<file path="src/rtl/keypad_scanner_if.sv">
// Signal bundle between the keypad scanner and the matrix keypad / its consumer.
interface keypad_scanner_if;
    logic [3:0] rows_n;
    logic [3:0] cols_n;
    logic [3:0] key_code;
    logic       key_valid;
    logic       key_held;

    modport master (
        input  rows_n,
        output cols_n,
        output key_code,
        output key_valid,
        output key_held
    );

    modport slave (
        output rows_n,
        input  cols_n,
        input  key_code,
        input  key_valid,
        input  key_held
    );
endinterface

</file>
<file path="src/rtl/keypad_scanner.sv">
// Scans a 4x4 active-low keypad one column at a time and reports a debounced
// single key press as a one-cycle strobe plus a held level.
module keypad_scanner #(
    parameter int SCAN_CYCLES      = 25000,
    parameter int DEBOUNCE_SAMPLES = 20
) (
    input  logic             clk,
    input  logic             reset_n,
    keypad_scanner_if.master bus
);
    localparam int TW = $clog2(SCAN_CYCLES);
    localparam int CW = $clog2(DEBOUNCE_SAMPLES + 1);
    localparam logic [TW-1:0] TIMER_LAST = TW'(SCAN_CYCLES - 1);
    localparam logic [CW-1:0] CNT_LAST   = CW'(DEBOUNCE_SAMPLES - 1);

    typedef enum logic [1:0] {
        SCAN,
        DEBOUNCE,
        HELD
    } state_t;

    state_t        r_state;
    logic [3:0]    r_sync1;
    logic [3:0]    r_rs;
    logic [TW-1:0] r_timer;
    logic [1:0]    r_colIdx;
    logic [1:0]    r_candRow;
    logic [CW-1:0] r_debCnt;
    logic [CW-1:0] r_relCnt;
    logic [3:0]    r_colsN;
    logic [3:0]    r_keyCode;
    logic          r_keyValid;
    logic          r_keyHeld;

    logic          w_tick;
    logic [2:0]    w_numLow;
    logic [1:0]    w_lowRow;
    logic          w_none;
    logic          w_single;
    logic          w_candMatch;
    logic [1:0]    w_nextCol;
    logic [3:0]    w_nextColsN;

    assign bus.cols_n    = r_colsN;
    assign bus.key_code  = r_keyCode;
    assign bus.key_valid = r_keyValid;
    assign bus.key_held  = r_keyHeld;

    // Rows are asynchronous to clk; two flops before anything looks at them.
    always_ff @(posedge clk or negedge reset_n) begin
        if (!reset_n) begin
            r_sync1 <= 4'hF;
            r_rs    <= 4'hF;
        end else begin
            r_sync1 <= bus.rows_n;
            r_rs    <= r_sync1;
        end
    end

    assign w_tick = (r_timer == TIMER_LAST);

    always_ff @(posedge clk or negedge reset_n) begin
        if (!reset_n) begin
            r_timer <= '0;
        end else if (w_tick) begin
            r_timer <= '0;
        end else begin
            r_timer <= r_timer + TW'(1);
        end
    end

    always_comb begin
        w_numLow = 3'd0;
        w_lowRow = 2'd0;
        for (int r = 0; r < 4; r++) begin
            if (!r_rs[r]) begin
                w_numLow = w_numLow + 3'd1;
                w_lowRow = 2'(r);
            end
        end
    end

    assign w_none      = (w_numLow == 3'd0);
    assign w_single    = (w_numLow == 3'd1);
    assign w_candMatch = w_single && (w_lowRow == r_candRow);
    assign w_nextCol   = r_colIdx + 2'd1;
    assign w_nextColsN = ~(4'b0001 << w_nextCol);

    // The column only moves on when the FSM gives up on or releases a key;
    // both counters stop at their last value so they never wrap.
    always_ff @(posedge clk or negedge reset_n) begin
        if (!reset_n) begin
            r_state    <= SCAN;
            r_colIdx   <= 2'd0;
            r_colsN    <= 4'b1110;
            r_candRow  <= 2'd0;
            r_debCnt   <= '0;
            r_relCnt   <= '0;
            r_keyCode  <= 4'd0;
            r_keyValid <= 1'b0;
            r_keyHeld  <= 1'b0;
        end else begin
            r_keyValid <= 1'b0;
            if (w_tick) begin
                unique case (r_state)
                    SCAN: begin
                        if (w_single) begin
                            r_candRow <= w_lowRow;
                            r_debCnt  <= '0;
                            r_state   <= DEBOUNCE;
                        end else begin
                            r_colIdx <= w_nextCol;
                            r_colsN  <= w_nextColsN;
                        end
                    end
                    DEBOUNCE: begin
                        if (w_candMatch) begin
                            if (r_debCnt == CNT_LAST) begin
                                r_keyCode  <= {r_candRow, r_colIdx};
                                r_keyValid <= 1'b1;
                                r_keyHeld  <= 1'b1;
                                r_relCnt   <= '0;
                                r_state    <= HELD;
                            end else begin
                                r_debCnt <= r_debCnt + CW'(1);
                            end
                        end else begin
                            r_colIdx <= w_nextCol;
                            r_colsN  <= w_nextColsN;
                            r_state  <= SCAN;
                        end
                    end
                    HELD: begin
                        if (w_none) begin
                            if (r_relCnt == CNT_LAST) begin
                                r_keyHeld <= 1'b0;
                                r_colIdx  <= w_nextCol;
                                r_colsN   <= w_nextColsN;
                                r_state   <= SCAN;
                            end else begin
                                r_relCnt <= r_relCnt + CW'(1);
                            end
                        end else begin
                            r_relCnt <= '0;
                        end
                    end
                    default: r_state <= SCAN;
                endcase
            end
        end
    end
endmodule

</file>
<file path="src/flat_wrapper.sv">
// flat-port wrapper written by rule: the top's interface ports become plain ports
module keypad_scanner_flat 
#(
    parameter int SCAN_CYCLES      = 25000,
    parameter int DEBOUNCE_SAMPLES = 20
)
  (clk, reset_n, bus_rows_n, bus_cols_n, bus_key_code, bus_key_valid, bus_key_held);
  keypad_scanner_if bus_i ();
  input  logic clk;
  input  logic reset_n;
  input wire logic [$bits(bus_i.rows_n)-1:0] bus_rows_n;
  output wire logic [$bits(bus_i.cols_n)-1:0] bus_cols_n;
  output wire logic [$bits(bus_i.key_code)-1:0] bus_key_code;
  output wire logic [$bits(bus_i.key_valid)-1:0] bus_key_valid;
  output wire logic [$bits(bus_i.key_held)-1:0] bus_key_held;
  assign bus_i.rows_n = bus_rows_n;
  assign bus_cols_n = bus_i.cols_n;
  assign bus_key_code = bus_i.key_code;
  assign bus_key_valid = bus_i.key_valid;
  assign bus_key_held = bus_i.key_held;
  keypad_scanner #(.SCAN_CYCLES(SCAN_CYCLES), .DEBOUNCE_SAMPLES(DEBOUNCE_SAMPLES)) u_core (.clk(clk), .reset_n(reset_n), .bus(bus_i));
endmodule
</file>
<file path="config.mk">
export PLATFORM = ihp-sg13g2
export DESIGN_NAME = keypad_scanner_flat
export DESIGN_NICKNAME = d
export VERILOG_FILES = /design/src/rtl/keypad_scanner_if.sv /design/src/rtl/keypad_scanner.sv /design/src/flat_wrapper.sv
export SDC_FILE = /design/constraint.sdc
export NUM_CORES = 1
export LEC_CHECK = 0
export ABC_AREA = 1
export BUFFER_PORTS_ARGS = -buffer_cell sg13g2_buf_2
export CAP_MARGIN = 20
export CORE_ASPECT_RATIO = 0.75
export CORE_MARGIN = 30
export CORE_UTILIZATION = 45
export DETAILED_ROUTE_END_ITERATION = 8
export PLACE_DENSITY = 0.62
export SETUP_SLACK_MARGIN = 0.4
export SYNTH_ARGS = -nofsm -noshare
export SYNTH_HDL_FRONTEND = slang
export SYNTH_SLANG_ARGS = --single-unit
</file>
<file path="constraint.sdc">
create_clock -name clk -period 2.1 [get_ports clk]
set_input_delay 0.21 -clock clk [delete_from_list [all_inputs] [get_ports clk]]
set_output_delay 0.21 -clock clk [all_outputs]
set_load 0.01 [all_outputs]
</file>
==> key figures, run 1 <==
Synth
  – Top_reg_cell synth: dfrbpq_1
  – FF+latch count, synth: 49
  – Most frequent cell after synthesis: nand2_1
  – Most frequent cells after synthesis: 59 x nand2_1, 49 x dfrbpq_1, 43 x inv_1, 30 x nor2_1, 19 x o21ai_1
  – Synthesized instance count: 278
  – Mean area per synthesized cell: 15.4 sq um
  – Register area share after synthesis: 56.3%
  – Synth cell types: 22
  – Yosys top cell by area: dfrbpq_1
  – Synth top area share: 56.3%
  – Yosys warns: 1
  – Syn Std Cell Area: 4270 sq um
  – Ranking of synthesized cells by area: dfrbpq_1 56%, nand2_1 10%, inv_1 5.5%
  – Synth Net Count: 284

Die
  – # IOs: 16
  – Die Height: 144 um
  – Placement Rows: 22
  – Die area: 24,900 sq um
  – Initial Utilization: 45.9%
  – TAP cells: 0
  – Core area: 9300 sq um
  – Die W: 172 um

GRT
  – Initial antenna violation count: 0
  – Total grt overflow: 0
  – Vias in the first global route: 1,900
  – Overall global routing resource usage: 3.55%
  – Global-route wire length before repair: 10.2 mm
  – Largest net degree at the start of global routing: 9

STA
  – Tmin final: 1.47 ns
  – Final setup fails: 0
  – Setup TNS: 0 ns
  – Fin Clk Skew: 0.00623 ns
  – RSZ-0062 raised after global routing: false
  – Max Fclk: 0.680 GHz
  – Final Cycle Share: 70.0%
  – Final Hold Violating Endpoints: 0
  – Max-fanout violation count: 0
  – Relative slew slack: 88.6%
  – Worst Setup Slack, final: 0.630 ns
  – Least-Margin Pin Slew: 0.286 ns
  – Slew Viols, Final: 0

Clock network
  – Hold_buf cts: 0
  – Post-CTS repair timing setup buffer count: 0
  – Cts repair resizes: 0
  – Clock sink count: 49
  – Clock Root Buffer: buf_4
  – CTS tree: done
  – H-tree Lvls: 3
  – Worst-Skew Late Latency: 0.23 ns
  – Worst-case clock buffer depth: 2
  – CTS Buf Count: 9
  – CTS clk-pin slew, worst paths: 0.04 ns

Setup path
  – R2R Path Start: u_core.r_timer[0]
  – Slowest cell delay on critical path: 0.22 ns
  – Arr. time, crit path: 1.57 ns
  – Critical path peak fanout: 8
  – RR Endpoint: u_core.bus.cols_n[0]
  – Startpoint type of the worst setup path: flop
  – Critical Path Start: u_core.r_timer[0]
  – Endpoint class of the critical path: flop
  – Crit-path slowest cell: dfrbpq_1
  – R2R setup slack: 0.63 ns
  – WP data required: 2.20 ns
  – Path depth of the worst reg2reg path: 10
  – Crit path kind: flop to flop
  – Crit-path most repeated cell: nand3_1
  – Critical Path, Cell by Cell: nand3_1 > inv_1 > and2_1 > nand3_1 > inv_2 > nand3_1 > nor2_2 > nand2_2 > buf_1 > o21ai_1

Final layout
  – Ant diodes: 0
  – Area Overhead vs Synth: 8.33%
  – Layout cell share with drive strength beyond 1: 10.4%
  – Nets: 318
  – Filler Cells Inserted: 561
  – Util after Layout: 49.7%

Power and ir drop
  – Leakage: 0.305 uW
  – Max IR drop VDD: 4.74 mV
  – PD cells: 356 nW/um^2

Place
  – Hpwl dp: 4.64 mm
  – PortBufs: 15
  – Gpl congestion: 0.491
  – Pre-CTS setup slack: 0.598 ns

Route
  – Vias: 1,769
  – Final antenna-violating net count: 0
  – Post-detailed-routing wire length: 6.04 mm
  – DRT Pass-1 Iters: 4
  – DR WL/cell: 19.1 um
  – DR iter-0 viols: 63
  – DRC Markers: 0
  – Via density: 5.58

Worst hold path
  – Class of the worst hold path: input port to flop
  – Hold path depth: 2
  – Hold path startpoint: bus_rows_n[0]
  – Hold Path End: u_core.r_sync1[0]

Run status
  – Outcome: finished, final reports clean

Run
  – Max Cap Viol: 0
[cell families after synthesis]
kind of cell    synth area share (%)
simple gates                    28.9
flops                           56.3
compound gates                  5.31
xor+xnor                        3.40
buf+inv                         6.16
[placed cells by master, fill, tap and decap left out]
cell / count
nand4_1: 6
nand2_1: 59
buf_1: 10
dfrbpq_1: 49
xor2_1: 3
buf_4: 9
inv_1: 50
nor3_2: 3
nand3_1: 17
nor2_2: 1
nor2_1: 30
nor3_1: 15
nand2b_1: 4
o21ai_1: 19
nand3b_1: 2
inv_2: 1
nor2b_1: 4
a21oi_1: 6
buf_2: 15
nor4_1: 1
nand2_2: 4
xnor2_1: 7
and2_1: 2
[how the worst max path moves through the flow]
stage / endpoint / slack, ns / cells after the start
floorplan: u_core.r_colIdx[0] / 0.93 / 9
global placement: u_core.r_colIdx[0] / 0.61 / 10
detailed placement: u_core.r_colIdx[0] / 0.60 / 10
CTS: u_core.bus.cols_n[0] / 0.58 / 10
global route: u_core.bus.cols_n[0] / 0.41 / 10
finish: u_core.bus.cols_n[0] / 0.63 / 10
[registers in the layout, summed over array words and instances (netlist names)]
register,cells
u_core.bus.key_held,1
u_core.bus.key_valid,1
u_core.bus.cols_n,4
u_core.bus.key_code,4
u_core.r_debCnt,5
u_core.r_timer,15
u_core.r_sync1,4
u_core.r_colIdx,2
u_core.r_relCnt,5
u_core.r_rs,4
u_core.r_state,2
u_core.r_candRow,2
[metrics by stage]
| step | instances | cell area, sq um | hold slack [ns] | total power (uW) |
|---|---|---|---|---|
| 6_report | 317 | 4620 | 0.0828 | 1650 |
| 5_1_grt | 317 | 4620 | 0.0551 | 1690 |
| 3_5_place_dp | 301 | 4450 | 0.184 | 1300 |
| 3_3_place_gp | 301 | 4450 | 0.185 | 1300 |
| 2_1_floorplan | 278 | 4270 | 0.184 | 1280 |
| 4_1_cts | 317 | 4620 | 0.0676 | 1660 |
[critical path: cells and delay by family, from the launching register on]
family	cells	cell delay [ns]
AO/OA/AOI/OAI	1	0.11
flip-flops	1	0.22
AND/OR/NAND/NOR	6	0.69
buffers and inverters	3	0.32
[power breakdown]
part           switching (uW)  internal [uW]  total [uW]
logic                    18.0           8.13        26.2
registers                1.69           1250        1250
clock network             200            168         368
total                     220           1430        1650
[area by class of cell]
class                           count  area, sq um  area share, %
Multi-Input combinational cell    183         1600           34.7
Sequential cell                    49         2400           51.9
Clock inverter                      7         38.1          0.824
Inverter                           44          241           5.22
Clock buffer                        9          131           2.83
Timing Repair Buffer               25          209           4.51
[per-layer routing]
layer | GRT usage, % | vias to the layer above | wire length [um]
Metal4 | 0 | 0 | 81
Metal5 | 0 | - | 0
Metal2 | 7.52 | 761 | 2810
Metal1 | - | 994 | -
Metal3 | 6.70 | 14 | 3150
Note: power is estimated with default switching activity, not from simulation.
==> inputs of run 2 (changes only) <==
==> constraint.sdc (replaced) <==
create_clock -name clk -period 1.54 [get_ports clk]
set_input_delay 0.154 -clock clk [delete_from_list [all_inputs] [get_ports clk]]
set_output_delay 0.154 -clock clk [all_outputs]
set_load 0.01 [all_outputs]
==> run 2 against run 1 <==
  * Via count increased by 12%
  * Register-to-register slack got worse by 0.38 ns
  * Hold slack improved by 0.070 ns
  * Setup slack got worse by 0.38 ns
  * Largest cell class unchanged
  * Clock skew decreased by 0.00074 ns
  * Sequential cell count unchanged
==> key figures, run 2 (same netlist as run 1, synthesis figures left out) <==
Run status
  – Outcome: finished, final reports clean

Final layout
  – Sequential cell area: 2420 sq um
  – Nets: 363
  – Area Overhead vs Synth: 21.5%
  – Most common cell after layout, fill and taps aside: nand2_1
  – Commonest cells after routing, fill and taps aside: 48 x nand2_1, 47 x inv_1, 40 x dfrbpq_1, 34 x buf_1, 29 x buf_2
  – Multi-input gate area: 1710 sq um
  – Top Registers: u_core.r_timer x15, u_core.r_debCnt x5, u_core.r_relCnt x5
  – Final Non-Filler Cells: 362
  – Biggest register: u_core.r_timer
  – Number of flip-flops in the largest register: 15
  – Filler Cells Inserted: 523
  – Layout cell share with drive strength beyond 1: 23.8%
  – Ant diodes: 0

GRT
  – Initial antenna violation count: 0
  – Total grt overflow: 0
  – Largest net degree at the start of global routing: 9
  – Global-route wire length before repair: 10.8 mm
  – Vias in the first global route: 1,980
  – Overall global routing resource usage: 3.80%

Setup path
  – Endpoint class of the critical path: flop
  – Slowest cell delay on critical path: 0.20 ns
  – WP data required: 1.67 ns
  – Critical Path, Cell by Cell: nand3_1 > buf_1 > buf_2 > nor3_2 > nand4_1 > nor3_2 > nand4_1 > nand2_1 > nor2_1
  – Crit-path slowest cell: dfrbpq_2
  – Startpoint type of the worst setup path: flop
  – Arr. time, crit path: 1.42 ns
  – Crit path kind: flop to flop
  – Critical path peak fanout: 4

Route
  – DRC Markers: 0
  – Via density: 5.47
  – Vias: 1,979
  – Final antenna-violating net count: 0
  – DR WL/cell: 19.3 um
  – Post-detailed-routing wire length: 7.00 mm
  – DRT Pass-1 Iters: 4
  – DR iter-0 viols: 66

Place
  – Gpl congestion: 0.496
  – Hpwl dp: 4.82 mm
  – Placed cells: 305
  – Pre-CTS setup slack: 0.135 ns
  – PortBufs: 15

STA
  – Slew Viols, Final: 0
  – Max-fanout violation count: 0
  – Least-Margin Pin Slew: 0.235 ns
  – Setup TNS: 0 ns
  – Tmin final: 1.29 ns
  – Final setup fails: 0
  – Final Cycle Share: 83.8%
  – RSZ-0062 raised after global routing: true
  – Relative slew slack: 90.6%
  – Final Hold Violating Endpoints: 0
  – Worst hold slack: 0.152 ns
  – Worst Setup Slack, final: 0.249 ns
  – Fin Clk Skew: 0.00549 ns
  – Max Fclk: 0.775 GHz

Power and ir drop
  – Reg power frac: 75.3%
  – Internal: 1960 uW
  – PD cells: 439 nW/um^2
  – Clock power frac: 22.6%
  – Sw Ratio: 13.9%
  – Psw: 315 uW
  – Max IR drop VDD: 5.43 mV
  – Combinational Power Share: 2.1%
  – Leakage: 0.279 uW
  – Total power: 2270 uW

Die
  – Die Height: 144 um
  – TAP cells: 0
  – Initial Utilization: 45.9%
  – # IOs: 16
  – Die area: 24,900 sq um
  – Die W: 172 um
  – Placement Rows: 22
  – Core area: 9300 sq um

Clock network
  – Clock sink count: 49
  – CTS tree: done
  – Clock Root Buffer: buf_4
  – Worst-case clock buffer depth: 2
  – H-tree Lvls: 3
  – CTS Buf Count: 9
  – Worst-Skew Late Latency: 0.24 ns
  – CTS clk-pin slew, worst paths: 0.05 ns

Run
  – Max Cap Viol: 0

Worst hold path
  – Class of the worst hold path: input port to async pin
==> run 2: cell type report <==
cell class                      instances  area share (%)
Sequential cell                        49            46.6
Multi-Input combinational cell        183            33.0
Clock buffer                            9            2.52
Clock inverter                          7           0.735
Timing Repair Buffer                   70            12.3
Inverter                               44            4.83
==> run 2: layer usage <==
layer | vias to the layer above | routed length, um | track usage (%)
Metal1 | 1082 | - | -
Metal3 | 18 | 3440 | 7.25
Metal5 | - | 0 | 0
Metal4 | 0 | 129 | 0
Metal2 | 879 | 3430 | 7.97
==> run 2: worst max-delay path: cells and delay by family, from the launching register on <==
family | cells | cell delay, ns
buffers and inverters | 2 | 0.18
DFF | 1 | 0.20
and+or+nand+nor | 7 | 0.80
==> run 2: stage by stage <==
| step | util [%] | instance area [sq um] |
|---|---|---|
| after floorplan | - | 4270 |
| after global placement | 48.3 | 4490 |
| after detailed placement | 48.3 | 4490 |
| after CTS | 53.4 | 4970 |
| after global routing | 55.8 | 5190 |
| final | 55.8 | 5190 |
==> run 2: final timing paths <==
kind / start / end / slack (ns) / depth (start not counted)
min: reset_n / u_core.r_state[1] / 0.15 / 1
max reg2reg: u_core.r_timer[2] / u_core.r_timer[13] / 0.25 / 9
max in group asynchronous: reset_n / u_core.bus.cols_n[1] / 0.94 / 3
min reg2reg: u_core.r_sync1[2] / u_core.r_rs[2] / 0.20 / 0
min in group clk: u_core.r_sync1[2] / u_core.r_rs[2] / 0.20 / 0
max: u_core.r_timer[2] / u_core.r_timer[13] / 0.25 / 9
==> run 2: power by group through the flow <==
| stage | registers (uW) | logic (uW) | clock network [uW] |
|---|---|---|---|
| 6_report | 1710 | 47.5 | 514 |
| 5_1_grt | 1710 | 52.9 | 572 |
| 4_1_cts | 1710 | 40.7 | 531 |
| 3_5_place_dp | 1730 | 37.1 | 0 |
| 3_3_place_gp | 1730 | 37.0 | 0 |
| 2_1_floorplan | 1730 | 10.1 | 0 |
==> run 2: repair_timing <==
action | in CTS | in global routing
setup buffers | 24 | 13
hold buffers | 0 | 4
endpoints found under the hold margin | 0 | 4
resized for setup | 30 | 17
endpoints found under the setup margin | 30 | 32
pin swaps | 24 | 13
==> inputs of run 3 (changes only) <==
==> constraint.sdc (replaced) <==
create_clock -name clk -period 1.2 [get_ports clk]
set_input_delay 0.12 -clock clk [delete_from_list [all_inputs] [get_ports clk]]
set_output_delay 0.12 -clock clk [all_outputs]
set_load 0.01 [all_outputs]
==> run 3 against run 2 <==
  * Sequential cell count stayed put
  * Hold slack better by 0.044 ns
  * The run now ends with negative setup slack unresolved
  * Maximum frequency rose by 0.76%
  * Critical path type unchanged
  * Cell count increased by 8.6%
  * Register-to-register slack got worse by 0.33 ns
  * Wire length increased by 6.6%
  * Clock skew about the same
  * First-iteration DRC count is 21% higher
==> key figures, run 3 (same netlist as run 1, synthesis figures left out) <==
Die
  – Die Height: 144 um
  – Initial Utilization: 45.9%
  – Die W: 172 um
  – Core area: 9300 sq um
  – TAP cells: 0
  – # IOs: 16
  – Die area: 24,900 sq um
  – Placement Rows: 22

Setup path
  – WP data required: 1.30 ns
  – Crit-path slowest cell: dfrbpq_2
  – CP delay by family, top: simple AND/OR/NAND/NOR gates
  – Arr. time, crit path: 1.38 ns
  – Critical path peak fanout: 7
  – Crit path kind: flop to flop
  – Startpoint type of the worst setup path: flop
  – CP Buf/Inv Count: 3
  – R2R setup slack: -0.08 ns
  – Critical Path, Cell by Cell: nand2_2 > nor3_2 > and2_1 > nand3_1 > inv_2 > buf_2 > nand3_1 > nor2_2 > nand2_2 > buf_8 > o21ai_1
  – Endpoint class of the critical path: flop
  – Slowest cell delay on critical path: 0.21 ns

Final layout
  – Util after Layout: 59.1%
  – Commonest cells after routing, fill and taps aside: 55 x buf_1, 49 x nand2_1, 44 x inv_1, 39 x dfrbpq_1, 38 x buf_2
  – Biggest register: u_core.r_timer
  – Nets: 394
  – Ant diodes: 0
  – Area Overhead vs Synth: 28.7%
  – Top Registers: u_core.r_timer x15, u_core.r_debCnt x5, u_core.r_relCnt x5
  – Filler Cells Inserted: 501
  – Layout cell share with drive strength beyond 1: 27.7%
  – Number of flip-flops in the largest register: 15
  – Most common cell after layout, fill and taps aside: buf_1

Clock network
  – Clock sink count: 49
  – Clock Root Buffer: buf_4
  – H-tree Lvls: 3
  – CTS tree: done
  – Worst-Skew Late Latency: 0.23 ns
  – CTS clk-pin slew, worst paths: 0.05 ns
  – Worst-case clock buffer depth: 2
  – CTS Buf Count: 9

STA
  – Worst hold slack: 0.196 ns
  – Final Hold Violating Endpoints: 0
  – Max Fclk: 0.781 GHz
  – RSZ-0062 raised after global routing: true
  – Slew Viols, Final: 0
  – Tmin final: 1.28 ns
  – Fin Clk Skew: 0.00566 ns
  – Least-Margin Pin Slew: 0.234 ns
  – Setup TNS: -1.09 ns
  – Worst Setup Slack, final: -0.0809 ns
  – Relative slew slack: 90.7%
  – Max-fanout violation count: 0
  – Final Cycle Share: 107%
  – Final setup fails: 23

GRT
  – Largest net degree at the start of global routing: 9
  – Overall global routing resource usage: 4.04%
  – Initial antenna violation count: 0
  – Global-route wire length before repair: 11.5 mm
  – Total grt overflow: 0
  – Vias in the first global route: 2,029

Route
  – DR iter-0 viols: 80
  – DRC Markers: 0
  – Post-detailed-routing wire length: 7.46 mm
  – Final antenna-violating net count: 0
  – Via density: 5.25
  – Vias: 2,062
  – DRT Pass-1 Iters: 4
  – DR WL/cell: 19.0 um

Run status
  – Failing checks: negative setup slack
  – Outcome: finished with violations

Worst hold path
  – Class of the worst hold path: flop to flop

Power and ir drop
  – Internal: 2510 uW
  – Combinational Power Share: 2.1%
  – Sw Ratio: 13.5%
  – Reg power frac: 75.6%
  – Leakage: 0.267 uW
  – Clock power frac: 22.2%
  – Psw: 394 uW
  – PD cells: 529 nW/um^2
  – Max IR drop VDD: 5.16 mV

Run
  – Max Cap Viol: 0

Place
  – Gpl congestion: 0.498
  – PortBufs: 15
  – Hpwl dp: 5.28 mm
[run 3: repair_timing]
item                                    in CTS  in global routing
pin swaps                                   17                 17
hold endpoints to repair                     4                  0
resized for setup                           40                 17
hold buffers                                 4                  0
endpoints found under the setup margin      38                 38
setup buffers                               18                 10
[run 3: stage by stage]
stage	worst slack, ns	std cells	instance area (sq um)	power (uW)
6_report	-0.0809	393	5490	2910
4_1_cts	-0.0442	383	5360	2930
3_3_place_gp	-0.0830	345	4840	2280
3_5_place_dp	-0.115	345	4840	2280
5_1_grt	-0.216	393	5490	3000
2_1_floorplan	0.0478	278	4320	2240
[run 3: final timing paths]
path,start,to,depth (start not counted)
max,u_core.r_timer[5],u_core.bus.cols_n[0],11
min,u_core.r_sync1[3],u_core.r_rs[3],0
max reg2reg,u_core.r_timer[5],u_core.bus.cols_n[0],11
min reg2reg,u_core.r_sync1[3],u_core.r_rs[3],0
max in group asynchronous,reset_n,u_core.bus.key_code[3],3
min in group asynchronous,reset_n,u_core.r_timer[7],2
[run 3: power by group through the flow]
stage / sequential, uW / clock, uW / combinational [uW]
2_1_floorplan: 2230 / 0 / 14.6
3_3_place_gp: 2230 / 0 / 50.0
3_5_place_dp: 2230 / 0 / 50.6
4_1_cts: 2200 / 673 / 61.7
5_1_grt: 2200 / 738 / 68.3
6_report: 2200 / 647 / 61.9
[run 3: worst reg2reg max path: stages (launching register included)]
cell,delay [ns]
dfrbpq_2,0.21
nand2_2,0.05
nor3_2,0.09
and2_1,0.10
nand3_1,0.13
inv_2,0.06
buf_2,0.08
nand3_1,0.08
nor2_2,0.10
nand2_2,0.07
buf_8,0.09
o21ai_1,0.10
[run 3: area by class of cell]
| type | count | area, sq um | share of cell area, % |
|---|---|---|---|
| Multi-Input combinational cell | 183 | 1770 | 32.2 |
| Timing Repair Buffer | 101 | 885 | 16.1 |
| Sequential cell | 49 | 2420 | 44.0 |
| Clock buffer | 9 | 131 | 2.38 |
| Clock inverter | 7 | 38.1 | 0.694 |
| Inverter | 44 | 252 | 4.59 |
[run 3: routing by layer]
layer | part of all wire, % | track usage (%) | routed length [um] | vias up
Metal1 | - | - | - | 1145
Metal2 | 51 | 9.23 | 3810 | 878
Metal3 | 46 | 7.09 | 3440 | 39
Metal4 | 2.8 | 0 | 211 | 0
Metal5 | 0 | 0 | 0 | -
